### config.mk
export PLATFORM = ihp-sg13g2
export DESIGN_NAME = memory_array
export DESIGN_NICKNAME = d
export VERILOG_FILES = /design/src/rtl/memory_array.sv
export SDC_FILE = /design/constraint.sdc
export NUM_CORES = 1
export LEC_CHECK = 0
export BUFFER_PORTS_ARGS = -buffer_cell sg13g2_buf_4
export CAP_MARGIN = 25
export CELL_PAD_IN_SITES_DETAIL_PLACEMENT = 1
export CELL_PAD_IN_SITES_GLOBAL_PLACEMENT = 1
export CORE_ASPECT_RATIO = 0.6
export CORE_UTILIZATION = 30
export CTS_CLUSTER_SIZE = 7
export DETAILED_ROUTE_END_ITERATION = 7
export PLACE_DENSITY_LB_ADDON = 0.1
export SYNTH_ARGS = -nofsm -noshare
export SYNTH_HDL_FRONTEND = slang
export SYNTH_SLANG_ARGS = --single-unit
export TNS_END_PERCENT = 30
### constraint.sdc
create_clock -name clk -period 2.2 [get_ports clk]
set_clock_uncertainty 0.2 [all_clocks]
set_input_delay 0.44 -clock clk [delete_from_list [all_inputs] [get_ports clk]]
set_output_delay 0.44 -clock clk [all_outputs]
set_load 0.005 [all_outputs]
### src/rtl/memory_array.sv
// rtl/memory_array.sv - parametrised single-port memory with per-bit write mask and init sequencer
//
// Ports:
//   clk, rst_n                 clock, asynchronous active-low reset
//   req_valid/req_ready        request handshake
//   req_rw                     1 = write, 0 = read
//   req_addr, req_wdata        entry address and write data
//   req_wmask                  per-bit write enable (1 = bit updated)
//   rsp_valid/rsp_ready        read-response handshake
//   rsp_rdata                  registered read data
//   clear                      re-initialise the whole array to INIT_VAL
//   init_busy                  high while the init sequence is running

module memory_array #(
    parameter int                 DATA_W   = 8,
    parameter int                 ADDR_W   = 3,
    parameter logic [DATA_W-1:0]  INIT_VAL = {DATA_W{1'b0}}
) (
    input  logic              clk,
    input  logic              rst_n,
    input  logic              req_valid,
    output logic              req_ready,
    input  logic              req_rw,
    input  logic [ADDR_W-1:0] req_addr,
    input  logic [DATA_W-1:0] req_wdata,
    input  logic [DATA_W-1:0] req_wmask,
    output logic              rsp_valid,
    input  logic              rsp_ready,
    output logic [DATA_W-1:0] rsp_rdata,
    input  logic              clear,
    output logic              init_busy
);

    localparam int DEPTH = 2 ** ADDR_W;

    typedef enum logic {
        ST_INIT = 1'b0,
        ST_IDLE = 1'b1
    } state_t;

    state_t            state;
    state_t            state_nxt;
    logic [ADDR_W-1:0] init_cnt;
    logic [DATA_W-1:0] mem [DEPTH];

    logic rsp_stall;
    logic req_fire;
    logic wr_fire;
    logic rd_fire;
    logic rsp_taken;

    // An unconsumed response blocks every request so rsp_rdata can hold.
    assign rsp_stall = rsp_valid && !rsp_ready;
    assign rsp_taken = rsp_valid && rsp_ready;
    assign req_fire  = req_valid && req_ready;
    assign wr_fire   = req_fire && req_rw;
    assign rd_fire   = req_fire && !req_rw;

    // State register and init address counter
    always_ff @(posedge clk or negedge rst_n) begin
        if (!rst_n) begin
            state    <= ST_INIT;
            init_cnt <= '0;
        end else begin
            state <= state_nxt;
            // Counter only advances while initialising; it sits at zero in
            // IDLE so a clear always restarts the fill from entry 0.
            if (state == ST_INIT) begin
                init_cnt <= init_cnt + 1'b1;
            end else begin
                init_cnt <= '0;
            end
        end
    end

    // Next-state logic
    always_comb begin
        state_nxt = state;
        case (state)
            ST_INIT: begin
                // All-ones count is entry DEPTH-1, the last one to fill.
                if (&init_cnt) begin
                    state_nxt = ST_IDLE;
                end
            end
            ST_IDLE: begin
                if (clear) begin
                    state_nxt = ST_INIT;
                end
            end
            default: state_nxt = ST_INIT;
        endcase
    end

    // Output logic
    always_comb begin
        init_busy = 1'b0;
        req_ready = 1'b0;
        case (state)
            ST_INIT: begin
                init_busy = 1'b1;
            end
            ST_IDLE: begin
                // clear takes priority over a same-cycle request.
                req_ready = !clear && !rsp_stall;
            end
            default: begin
                init_busy = 1'b1;
            end
        endcase
    end

    // Read-response register; a response issued before a clear still
    // completes its handshake while the init pass runs.
    always_ff @(posedge clk or negedge rst_n) begin
        if (!rst_n) begin
            rsp_valid <= 1'b0;
            rsp_rdata <= '0;
        end else begin
            if (rd_fire) begin
                rsp_valid <= 1'b1;
                rsp_rdata <= mem[req_addr];
            end else if (rsp_taken) begin
                rsp_valid <= 1'b0;
            end
        end
    end

    // Storage: not reset, the init pass overwrites every entry instead.
    always_ff @(posedge clk) begin
        if (state == ST_INIT) begin
            mem[init_cnt] <= INIT_VAL;
        end else if (wr_fire) begin
            mem[req_addr] <= (mem[req_addr] & ~req_wmask) | (req_wdata & req_wmask);
        end
    end

endmodule

# ---- Word level (Yosys, flattened, before mapping)
# Memories as Yosys holds them, arrays and structs flattened.
# Cells that the tools add are included.
dict set report word_totals {
  ff_bits 13
  mem_bits_rw 64
  input_bits 25
  output_inout_bits 11
  wordCells 38
  n_memories 1
}
# memory depth width rd rd_ports_with_merged_regs write_ports line
set memory_table {}
lappend memory_table {mem 8 8 1 0 1 44} ;# logic [DATA_W-1:0] mem [DEPTH];
dict set report classes {
  addsub 1
  mux 14
  bitwise_logic 5
  n_reduce_logical 13
}
# op count
set op_table {}
lappend op_table {{$and 8x8->8} 2}
lappend op_table {{$mux 1} 10}
lappend op_table {{$mux 8} 1}
lappend op_table {{$not 8->8} 1}
lappend op_table {{$or 8x8->8} 1}
lappend op_table {{$reduce_or 8->1} 1}
lappend op_table {{$logic_and 1x1->1} 6}
lappend op_table {{$mux 3} 2}
lappend op_table {{$logic_not 1->1} 4}
lappend op_table {{$add 3x1->3 const B} 1}
lappend op_table {{$reduce_and 3->1} 1}
lappend op_table {{$pmux 1 s2} 1}
lappend op_table {{$reduce_bool 2->1} 1}
lappend op_table {{$not 1->1} 1}

# ---- Logic depth before layout (Yosys ltp)
# Gate-level depths: netlist of run 1.
dict set report logic_depth {
  ltp_word 12
  depth_mapped 8
  ltp_nobuf 4
}

# ---- Worst setup path after synthesis of run 1
# No wires, ideal clock.
dict set report synth_path {
  path_type {input to register}
  from {input req_addr[2]}
  to {memory mem[0][5]}
  arrival_ps 1268
  required_ps 1881
  setup_slack_ps 613
  path_stages 7
  path_buffers 3
  cell_sequence {buf_8 buf_4 mux2_1 mux4_1 or2_1 buf_2 a21o_1}
}
dict set report synth_via {
  elab_chain_cells 4
  elab_cells_between_ends 5
}
# element line
set synth_rtl {}
lappend synth_rtl {{start, declared} 24} ;# input logic [ADDR_W-1:0] req_addr,
lappend synth_rtl {{$mem_v2 8x8} -}
lappend synth_rtl {{$and 8x8->8} 134} ;# mem[req_addr] <= (mem[req_addr] & ~req_wmask) | (req_wdata & req_wmask);
lappend synth_rtl {{$or 8x8->8} 134}
lappend synth_rtl {{$mux 8 (no source line)} -}
lappend synth_rtl {{end, declared} 44}
# Several ways; a longest one is shown, not always the timed one.

# ---- Final worst setup path of run 1
dict set report layout_path {
  from {register state}
  to {memory mem[0][4]}
}
dict set report layout_via {
  elab_chain_cells 8
  elab_cells_between_ends 11
}
# element line
set layout_rtl {}
lappend layout_rtl {{start, declared} 41} ;# state_t state;
lappend layout_rtl {{start signal, assigned} 65} ;# state <= state_nxt;
lappend layout_rtl {{$mux 1} 99} ;# case (state)
lappend layout_rtl {{$logic_and 1x1->1} 55} ;# assign req_fire = req_valid && req_ready;
lappend layout_rtl {{$logic_and 1x1->1} 56} ;# assign wr_fire = req_fire && req_rw;
lappend layout_rtl {{$mux 1} 133} ;# end else if (wr_fire) begin
lappend layout_rtl {{$mux 1} 131} ;# if (state == ST_INIT) begin
lappend layout_rtl {{$mux 1 (implied by the code)} 134}
lappend layout_rtl {{$reduce_or 8->1 (no source line)} -}
lappend layout_rtl {{$mux 8 (no source line) (tied with other cells)} -}
# Several ways; a longest one is shown, not always the timed one.

==> metrics.md, run 1 <==
| Metric | Value |
|---|---|
| Outcome | complete, but fails checks |
| Failing checks | fanout limit |
| Maximum clock insertion buffer count | 2 |
| CTS Root Cell | buf_8 |
| Leakage | 1160 nW |
| Worst R2R Start | state |
| Depth of the CTS H-tree | 4 |
| Terminus of the critical flop-to-flop path | mem[0][4] |
| Top fanout value on the critical path | 8 |
| Global placer's final weighted congestion | 0.473 |
| GRT Residual Overflow | 0 |
| Top layer in use | Metal4 |
| Post-CTS repair timing setup buffer count | 0 |
| Number of library cell types mapped by synthesis | 28 |
| Detail Route Antenna Nets | 0 |
| Unrepaired setup endpoints after global routing | false |
| Slew Viols, Final | 0 |
| First-pass GRT wire length | 34,300 um |
| Initial standard-cell utilization of the core | 0.311 |
| Global-route usage over all layers | 0.0724 |
| Number of global-route vias before repair | 4,283 |
| Post-detailed-route DRC marker count | 0 |
| CP Capture Type | register |
| Metal4 wire length | 121 um |
| Worst hold path stage count | 1 |
| CP required | 2.18 ns |
| Dominant register cell in the synthesized netlist | dfrbpq_1 |
| Portion of the clock cycle consumed by the worst path in the final layout | 0.779 |
| Largest net degree at the start of global routing | 17 |
| CP delay by family, top | buffers and inverters |
| Max-fanout violation count | 1 |
| Most common cell in the synthesized netlist | dfrbpq_1 |
| Wire length on Metal2 | 10,900 um |
| Maximum Capacitance Violations | 0 |
| Delay of the slowest cell on the worst path | 0.30 ns |
| Antenna violations before repair | 0 |
| Actual slew at the worst max-slew pin | 0.288 ns |
| Post-Syn Instances | 437 |
| Worst Reg-to-Reg Cells | 7 |
| Antenna diode count | 0 |
| Syn-to-layout area delta | 15.2% |
| Tot Pwr | 4.42 mW |
| Type of the worst setup path | reg2reg |
| Synthesized area | 8830 um^2 |
| Number of storage elements in the synthesis netlist | 77 |
| Final-report hold violation count | 0 |
| Ranking of synthesized cells by instance count | dfrbpq_1 (77), a21o_1 (64), a221oi_1 (64), and3_1 (64), mux2_1 (40) |
| Filler cell count in the final layout | 1,925 |
| Share of the yosys chip area belonging to registers | 0.427 |
| Worst skew pair latency | 0.30 ns |
| Place WS | 0.229 ns |
| Worst slew margin relative to its limit | 0.885 |
| DP HPWL | 17,600 um |
| Setup-violating endpoint count in the final report | 0 |
| Endpoint with the worst hold slack | rsp_rdata[3] |
| WP buf/inv | 3 |
| Routed length per instance | 41.0 um |
| Number of sinks handled by clock tree synthesis | 77 |
| Top cell type by total area after synthesis | dfrbpq_1 |
| Metal3 WL | 11,900 um |
| I/O pins | 36 |
| Time the worst path needs with I/O delays and setup | 1.71 ns |
| Fraction of layout cells with a size suffix above 1 | 0.130 |
| Vias per std cell | 6.90 |
| Die footprint | 43,100 um^2 |
| Detailed-routing iteration count for the pre-antenna-repair pass | 4 |
| Post-CTS Hold Fix Bufs | 0 |
| Power Dens Cells | 434 nW/um^2 |
| Cell mode on critical path | buf_1 |
| Startpoint of the tightest hold check path | rsp_rdata[3] |
| Setup slack after layout | 0.485 ns |
| Clock transition at the registers of the reported paths | 0.03 ns |
| Hold/Removal Path Class | reg2reg |
| Number of well taps | 0 |
| Via Count | 3,866 |
| Share of Yosys cell area claimed by the top area cell type | 0.427 |
| Die X | 257 um |
| Cells after DPL | 540 |
| Yosys warns | 1 |
| TritonCTS clock tree | done |
| Number of rows created at floorplan | 34 |
| Worst hold margin | 0.121 ns |
| Final-layout setup total negative slack | 0 ns |
| Top cells by area, synth | dfrbpq_1 (43%), a221oi_1 (11%), a21o_1 (9.2%), and3_1 (9.2%), mux2_1 (8.2%) |
| Data arrival time of the critical path | 1.69 ns |
| Die Y-Extent | 168 um |
| Iteration-0 DRC Markers | 162 |
| Inserted Clock Buffers | 17 |
| Area inside the core boundary | 28,400 um^2 |
| Port buffer count | 35 |
| Critical Path Source Type | register |
| Post-synthesis average cell area | 20.2 um^2 |
| Number of cells in the finished layout apart from fillers | 560 |
| CP max-delay cell | or4_1 |
| Total wirelength of the detailed-routed design | 23,000 um |
| Flop2flop setup slack | 0.49 ns |
| List of cells traversed by the critical path | nand2b_2, buf_1, buf_1, or4_1, buf_1, a221oi_1, a21o_1 |
| Maximum VDD drop | 8.95 mV |
| Net count of the finished layout | 584 |
| Highest achievable clock rate | 0.583 GHz |
| Cts repair resizes | 0 |
==> sequential cells by signal, summed over array words and instances (netlist names) <==
name,cells
rsp_valid,1
state,1
init_cnt,3
mem,64
rsp_rdata,8
==> worst reg2reg max path, stage by stage (launching register included) <==
cell and delay, ns:
dfrbpq_1 0.25, nand2b_2 0.09, buf_1 0.15, buf_1 0.12
or4_1 0.30, buf_1 0.19, a221oi_1 0.17, a21o_1 0.13
==> per-layer routing <==
layer	global-route usage	up-vias
Metal1	-	1922
Metal2	0.156	1910
Metal3	0.135	34
Metal4	0.000302	0
Metal5	0	-
==> through the flow <==
| stage | utilization | area [um^2] |
|---|---|---|
| 6_report | 0.358 | 10200 |
| 5_1_grt | 0.358 | 10200 |
| 4_1_cts | 0.358 | 10200 |
| 3_5_place_dp | 0.331 | 9410 |
| 3_3_place_gp | 0.331 | 9410 |
| 2_1_floorplan | - | 9290 |
==> where the power goes <==
part	internal [mW]	switching, mW	total [mW]
clock network	1.09	0.510	1.60
logic	0.248	0.443	0.691
registers	2.06	0.0653	2.13
==> layout by cell type (no fill, tap or decap), types with 2 or more instances in the layout <==
master     n
buf_4     36
nand3_1    3
buf_1     54
dfrbpq_1  77
nand2_2    6
nand2b_1   2
nor2b_1    3
buf_8      2
or4_1      9
buf_16    16
nand2_1    3
mux4_1     8
and3_1    64
tiehi     64
a21o_1    64
inv_1     14
mux2_1    40
a221oi_1  64
buf_2     10
or2_1     10
nor2_1     4
==> layout make-up <==
cell class | instances | area [um^2] | area share
tie | 64 | 464 | 0.0456
clock buffer | 17 | 749 | 0.0736
inverter | 11 | 59.9 | 0.00588
clock inverter | 3 | 16.3 | 0.00160
multi-input combinational | 287 | 4090 | 0.401
timing repair buffer | 101 | 1030 | 0.101
sequential | 77 | 3770 | 0.371
==> cells by family (layout without fill, tap and decap cells) <==
logic type,count (synthesis),after routing,synth area share
and+or+nand+nor,109,109,0.145
AOI/OAI and AO/OA,128,128,0.197
DFF,77,77,0.427
muxes,48,48,0.117
buffers and inverters,72,132,0.110
other,1,64,0.000822
xor gates and xnor gates,2,2,0.00329
==> worst max-delay path by stage <==
stage / startpoint / end / slack, ns / depth (start not counted)
6_report: state / mem[0][4] / 0.49 / 7
5_1_grt: rsp_valid / mem[5][0] / 0.35 / 7
4_1_cts: rsp_valid / mem[5][0] / 0.48 / 7
3_5_place_dp: rsp_ready / mem[5][0] / 0.23 / 8
3_3_place_gp: rsp_ready / mem[1][0] / 0.25 / 8
2_1_floorplan: req_addr[2] / mem[0][5] / 0.61 / 7
No activity file was read; power rests on OpenSTA's default activity.
==> run 2, diff against run 1 <==
--- a/config.mk
+++ b/config.mk
@@ -5,6 +5,7 @@
 export SDC_FILE = /design/constraint.sdc
 export NUM_CORES = 1
 export LEC_CHECK = 0
+export ABC_AREA = 1
 export BUFFER_PORTS_ARGS = -buffer_cell sg13g2_buf_4
 export CAP_MARGIN = 25
 export CELL_PAD_IN_SITES_DETAIL_PLACEMENT = 1
==> constraint.sdc (replaced) <==
create_clock -name clk -period 1.7 [get_ports clk]
set_clock_uncertainty 0.2 [all_clocks]
set_input_delay 0.34 -clock clk [delete_from_list [all_inputs] [get_ports clk]]
set_output_delay 0.34 -clock clk [all_outputs]
set_load 0.005 [all_outputs]
==> metrics.md, run 2 <==
| Metric | Value |
|---|---|
| I/O pins | 36 (unchanged) |
| Xor/xnor share of the synthesized area | 0 (-0.00329) |
| Antenna violations before repair | 0 (unchanged) |
| Maximum Capacitance Violations | 0 (unchanged) |
| Number of sinks handled by clock tree synthesis | 77 (unchanged) |
| Dominant register cell in the synthesized netlist | dfrbpq_1 |
| Global-route usage over all layers | 0.0670 (-0.00537) |
| Leakage | 921 nW (-21%) |
| Number of well taps | 0 (unchanged) |
| Most used cells in the layout excluding fill and tap cells | nand2_1 (252), dfrbpq_1 (76), tiehi (64) |
| Power Dens Cells | 647 nW/um^2 (+49%) |
| Flip-flop count of the largest register, all copies and words added | 64 (unchanged) |
| Maximum clock insertion buffer count | 2 (unchanged) |
| Final core utilization | 0.396 (+0.0385) |
| Critical Path Source Type | register |
| Top fanout value on the critical path | 8 (unchanged) |
| Compound-Gate Fraction of Synth Area | 0.0492 (-0.148) |
| CP max-delay cell | dfrbpq_2 |
| Filler cell count in the final layout | 1,799 (-6.5%) |
| List of cells traversed by the critical path | nand2_2, nor2_2, nand3_1, buf_2, nand2_1, nand2_2, buf_1, nor2_2, nand2_2, nand2_1, nand2_1 |
| Final-report hold violation count | 0 (unchanged) |
| Final-layout setup total negative slack | 0 ns (unchanged) |
| Area inside the core boundary | 24,700 um^2 (-13%) |
| Depth of the CTS H-tree | 4 (unchanged) |
| Setup slack after layout | 0.183 ns (-0.303 ns) |
| Share of Yosys cell area claimed by the top area cell type | 0.501 (+0.0742) |
| Top cell type by total area after synthesis | dfrbpq_1 |
| Data arrival time of the critical path | 1.49 ns (-0.20 ns) |
| Iteration-0 DRC Markers | 139 (-14%) |
| Place WS | -0.0606 ns (-0.290 ns) |
| Ranking of synthesized cells by instance count | nand2_1 (252), dfrbpq_1 (77), inv_1 (48) |
| Clock transition at the registers of the reported paths | 0.03 ns (about the same) |
| Flop2flop setup slack | 0.18 ns (-0.30 ns) |
| Vias per std cell | 5.18 (-25%) |
| Portion of the clock cycle consumed by the worst path in the final layout | 0.893 (+0.113) |
| Top cells by area, synth | dfrbpq_1 (50%), nand2_1 (24%), nand3_1 (4.9%), nand2b_1 (4.0%), inv_1 (3.5%) |
| Delay of the slowest cell on the worst path | 0.21 ns (-0.09 ns) |
| Tot Pwr | 6.33 mW (+43%) |
| Routed length per instance | 25.9 um (-37%) |
| Synthesized area | 7530 um^2 (-15%) |
| Global placer's final weighted congestion | 0.442 (-6.7%) |
| Number of global-route vias before repair | 3,999 (-6.6%) |
| Worst hold margin | 0.0514 ns (-0.0698 ns) |
| Outcome | complete, but fails checks |
| Max-fanout violation count | 1 (unchanged) |
| Slew Viols, Final | 0 (unchanged) |
| DP HPWL | 14,500 um (-18%) |
| Multiplexer share of the synthesized area | 0 (-0.117) |
| Unrepaired setup endpoints after global routing | false |
| Yosys warns | 1 (unchanged) |
| First-pass GRT wire length | 27,800 um (-19%) |
| Actual slew at the worst max-slew pin | 0.258 ns (-0.0300 ns) |
| Detail Route Antenna Nets | 0 (unchanged) |
| Post-synthesis average cell area | 13.7 um^2 (-32%) |
| Net count of the finished layout | 728 (+25%) |
| Post-Syn Instances | 549 (+26%) |
| Antenna diode count | 0 (unchanged) |
| Syn-to-layout area delta | 29.9% |
| Simple-gate portion of the synthesized area | 0.393 (+0.248) |
| Total wirelength of the detailed-routed design | 18,200 um (-21%) |
| Largest reg by FF count | mem |
| Registers with the most flip-flops | mem x64, rsp_rdata x8, init_cnt x3 |
| Die Y-Extent | 158 um (-6.1%) |
| Failing checks | fanout limit |
| Most common cell after layout, fill and taps aside | nand2_1 |
| TritonCTS clock tree | done |
| CTS Root Cell | buf_8 |
| Most common cell in the synthesized netlist | nand2_1 |
| Number of storage elements in the synthesis netlist | 77 (unchanged) |
| Hold/Removal Path Class | in2async |
| Combinational family with the most area after synthesis | simple AND/OR/NAND/NOR gates |
| Initial standard-cell utilization of the core | 0.305 (-0.00564) |
| Number of library cell types mapped by synthesis | 19 (-32%) |
| CP required | 1.67 ns (-0.51 ns) |
| Highest achievable clock rate | 0.659 GHz (+13%) |
| Port buffer count | 35 (unchanged) |
| Setup-violating endpoint count in the final report | 0 (unchanged) |
| Die X | 239 um (-6.7%) |
| Worst skew pair latency | 0.30 ns (about the same) |
| Number of rows created at floorplan | 32 (-5.9%) |
| Die footprint | 37,800 um^2 (-12%) |
| Fraction of layout cells with a size suffix above 1 | 0.178 (+0.0472) |
| Post-detailed-route DRC marker count | 0 (unchanged) |
| WP buf/inv | 2 (-1) |
| CP delay by family, top | simple AND/OR/NAND/NOR gates |
| GRT Residual Overflow | 0 (unchanged) |
| Via Count | 3,644 (-5.7%) |
| Time the worst path needs with I/O delays and setup | 1.52 ns (-0.197 ns) |
| Share of the yosys chip area belonging to registers | 0.501 (+0.0742) |
| Largest net degree at the start of global routing | 17 (unchanged) |
| Detailed-routing iteration count for the pre-antenna-repair pass | 4 (unchanged) |
| Inserted Clock Buffers | 17 (unchanged) |
| Maximum VDD drop | 19.8 mV (+120%) |
| CP Capture Type | register |
| Worst slew margin relative to its limit | 0.897 (+0.0120) |
| Type of the worst setup path | reg2reg |
## run 2: changes by cell type in the layout (fill, tap and decap cells not counted), moves of 12 or more
cell,change
a21o_1,-64
nand2_1,+249
buf_1,-29
o21ai_1,+17
a221oi_1,-64
and3_1,-64
mux2_1,-40
inv_1,+37
nor2_2,+13
nand3_1,+38
nand2_2,+12
nand2b_1,+31
## run 2: stage by stage
stage | area (um^2) | cells
floorplan | 7980 | 612
global placement | 8970 | 681
detailed placement | 8970 | 681
CTS | 9750 | 702
global route | 9780 | 704
finish | 9780 | 704
## run 2: final cells by class
type | instances | area [um^2] | share of cell area
clock buffers | 17 | 749 | 0.0766
flip-flops and latches | 77 | 3770 | 0.386
repair buffers | 88 | 1160 | 0.119
tie cells | 64 | 464 | 0.0475
clock inverters | 3 | 16.3 | 0.00167
inverters | 51 | 283 | 0.0289
multi-input cells | 404 | 3330 | 0.340
## run 2: cell families (layout without fill, tap and decap cells)
logic type | Yosys count | after routing
AO/OA/AOI/OAI | 36 | 36
buffers and inverters | 67 | 159
flip-flops | 77 | 77
other | 1 | 64
AND/OR/NAND/NOR | 368 | 368
## run 2: path summary, 6_finish.rpt
| kind | end | from | cells past startpoint |
|---|---|---|---|
| worst max-delay path | mem[1][1] | state | 11 |
| worst min-delay path | rsp_rdata[7] | rst_n | 1 |
| worst max register to register | mem[1][1] | state | 11 |
| worst min register to register | init_cnt[0] | init_cnt[0] | 1 |
| max in group asynchronous | init_cnt[1] | rst_n | 2 |
| min in group clk | rsp_valid | rsp_ready | 3 |
## run 2: report_power, final
part | internal (mW) | switching, mW | total, mW
clock | 1.41 | 0.618 | 2.03
combinational | 0.531 | 0.760 | 1.29
sequential | 2.89 | 0.112 | 3.00
## run 2: what timing repair did
item	in CTS	in global routing
hold buffers	1	0
hold endpoints to repair	1	0
endpoints found under the setup margin	0	14
setup buffers	0	2
gates resized for setup	0	1
## run 2: layer usage
layer / up-vias / GRT usage / routed length, um
Metal5: - / 0 / 0
Metal4: 0 / 0 / 68
Metal3: 15 / 0.116 / 8790
Metal2: 1627 / 0.157 / 9390
Metal1: 2002 / - / -
==> run 3, diff against run 2 <==
--- a/config.mk
+++ b/config.mk
@@ -5,7 +5,7 @@
 export SDC_FILE = /design/constraint.sdc
 export NUM_CORES = 1
 export LEC_CHECK = 0
-export ABC_AREA = 1
+export ABC_AREA = 0
 export BUFFER_PORTS_ARGS = -buffer_cell sg13g2_buf_4
 export CAP_MARGIN = 25
 export CELL_PAD_IN_SITES_DETAIL_PLACEMENT = 1
==> metrics.md, run 3 (synthesis results as in run 1) <==
| Metric | Value |
|---|---|
| Outcome | complete, but fails checks |
| Failing checks | fanout limit |
| Most common cell after layout, fill and taps aside | dfrbpq_1 |
| Post-detailed-route DRC marker count | 0 (unchanged) |
| Net count of the finished layout | 604 (-17%) |
| Die footprint | 43,100 um^2 (+14%) |
| Critical Path Source Type | register |
| DP HPWL | 17,000 um (+17%) |
| I/O pins | 36 (unchanged) |
| Worst slew margin relative to its limit | 0.888 (-0.00931) |
| Inserted Clock Buffers | 17 (unchanged) |
| Internal portion of total power | 4.45 mW (-8.0%) |
| Final-layout setup total negative slack | 0 ns (unchanged) |
| Highest achievable clock rate | 0.625 GHz (-5.2%) |
| Via Count | 3,926 (+7.7%) |
| Worst Reg-to-Reg Cells | 6 (-5) |
| Final core utilization | 0.372 (-0.0245) |
| Leakage | 1140 nW (+23%) |
| Post-CTS repair timing setup buffer count | 0 (unchanged) |
| Detail Route Antenna Nets | 0 (unchanged) |
| TritonCTS clock tree | done |
| Unrepaired setup endpoints after global routing | true |
| Cells after DPL | 558 (-18%) |
| Iteration-0 DRC Markers | 252 (+81%) |
| Number of sinks handled by clock tree synthesis | 77 (unchanged) |
| Maximum clock insertion buffer count | 2 (unchanged) |
| Flip-flop count of the largest register, all copies and words added | 64 (unchanged) |
| Sw Pwr | 1.31 mW (-12%) |
| Area inside the core boundary | 28,400 um^2 (+15%) |
| Fraction of layout cells with a size suffix above 1 | 0.164 (-0.0138) |
| Hold/Removal Path Class | in2async |
| Max-fanout violation count | 1 (unchanged) |
| CP required | 1.68 ns (about the same) |
| Detailed-routing iteration count for the pre-antenna-repair pass | 4 (unchanged) |
| Port buffer count | 35 (unchanged) |
| Switching Fraction | 0.228 (-0.00792) |
| Largest net degree at the start of global routing | 17 (unchanged) |
| CTS Root Cell | buf_8 |
| Initial standard-cell utilization of the core | 0.311 (+0.00564) |
| Sequential group share of total power | 0.479 (+0.004) |
| Vias per std cell | 6.77 (+31%) |
| Data arrival time of the critical path | 1.58 ns (+0.09 ns) |
| Setup-violating endpoint count in the final report | 0 (unchanged) |
| Type of the worst setup path | reg2reg |
| First-pass GRT wire length | 33,700 um (+21%) |
| Registers with the most flip-flops | mem x64, rsp_rdata x8, init_cnt x3 |
| Routed length per instance | 37.7 um (+46%) |
| Worst skew pair latency | 0.30 ns (about the same) |
| Post-CTS Hold Fix Bufs | 0 (-1) |
| Number of cells in the finished layout apart from fillers | 580 (-18%) |
| GRT Residual Overflow | 0 (unchanged) |
| Metal4 wire length | 163 um (+140%) |
| Time the worst path needs with I/O delays and setup | 1.60 ns (+0.0832 ns) |
| Top fanout value on the critical path | 8 (unchanged) |
| Die Y-Extent | 168 um (+6.5%) |
| Power Dens Cells | 545 nW/um^2 (-16%) |
| Total wirelength of the detailed-routed design | 21,900 um (+20%) |
| Slew Viols, Final | 0 (unchanged) |
| Antenna violations before repair | 0 (unchanged) |
| Global-route usage over all layers | 0.0700 (+0.00301) |
| Global placer's final weighted congestion | 0.468 (+5.8%) |
| Portion of the clock cycle consumed by the worst path in the final layout | 0.941 (+0.0489) |
| Wire length on Metal2 | 10,100 um (+7.4%) |
| Maximum Capacitance Violations | 0 (unchanged) |
| Final-report hold violation count | 0 (unchanged) |
| Tot Pwr | 5.76 mW (-8.9%) |
| Metal3 WL | 11,600 um (+32%) |
| Syn-to-layout area delta | 19.7% |
| Maximum VDD drop | 7.11 mV (-64%) |
| Portion of total power attributed to the clock network | 0.356 (+0.035) |
| Actual slew at the worst max-slew pin | 0.281 ns (+0.0233 ns) |
| Clock transition at the registers of the reported paths | 0.03 ns (about the same) |
| Number of global-route vias before repair | 4,483 (+12%) |
| Number of rows created at floorplan | 34 (+6.3%) |
| Number of well taps | 0 (unchanged) |
| Largest reg by FF count | mem |
| CP Capture Type | register |
| Antenna diode count | 0 (unchanged) |
| Die X | 257 um (+7.1%) |
| Cts repair resizes | 0 (unchanged) |
| Depth of the CTS H-tree | 4 (unchanged) |
| Comb power frac | 0.165 (-0.039) |
| Most used cells in the layout excluding fill and tap cells | dfrbpq_1 (77), a221oi_1 (64), and3_1 (64), a21o_1 (64), tiehi (64) |
==> run 3: cell count changes in the layout (fill, tap and decap cells not counted), sizes merged, moves of 40 or more <==
cell and delta:
a21o +64, mux2 +40, nand2 -261, a221oi +64, inv -40, and3 +64
==> run 3: through the flow <==
step / area (um^2) / hold WS [ns] / setup slack, ns
after floorplan: 9290 / 0.107 / 0.213
after global placement: 9790 / 0.115 / -0.0315
after detailed placement: 9790 / 0.115 / -0.0395
after CTS: 10600 / 0.0319 / 0.0492
after global routing: 10600 / 0.0315 / -0.0141
final: 10600 / 0.0509 / 0.0995
==> run 3: final cells by class <==
| type | instances | area [um^2] |
|---|---|---|
| Clock buffer | 17 | 749 |
| Clock inverter | 3 | 16.3 |
| Fill cell | 1920 | 17900 |
| Inverter | 11 | 59.9 |
| Multi-Input combinational cell | 287 | 4090 |
| Sequential cell | 77 | 3770 |
| Tie cell | 64 | 464 |
| Timing Repair Buffer | 121 | 1430 |
==> run 3: final timing paths <==
kind,from,to,slack (ns)
hold reg to reg,rsp_rdata[2],rsp_rdata[2],0.12
max in group asynchronous,rst_n,rsp_rdata[5],1.02
setup / recovery,state,mem[7][7],0.1
setup reg to reg,state,mem[7][7],0.1
hold / removal,rst_n,state,0.05
min in group clk,rsp_rdata[2],rsp_rdata[2],0.12
==> run 3: power by group through the flow <==
stage               logic (mW)  clock network, mW  registers [mW]
CTS                      0.942               2.08            2.76
global route              1.05               2.16            2.77
global placement         0.919                  0            2.78
detailed placement       0.937                  0            2.78
finish                   0.953               2.05            2.76
floorplan                0.646                  0            2.73
==> run 3: worst max-delay path, stage by stage (launching register included) <==
cell      delay [ns]
dfrbpq_1        0.29
nand2b_2        0.09
buf_2           0.12
or4_1           0.29
buf_2           0.14
a221oi_1        0.19
a21o_1          0.15
==> run 3: layer usage <==
metal / track usage / vias up / share of wire
Metal1: - / 1965 / -
Metal2: 0.145 / 1911 / 0.46
Metal3: 0.135 / 48 / 0.53
Metal4: 0.000101 / 2 / 0.0075
Metal5: 0 / - / 0.00018
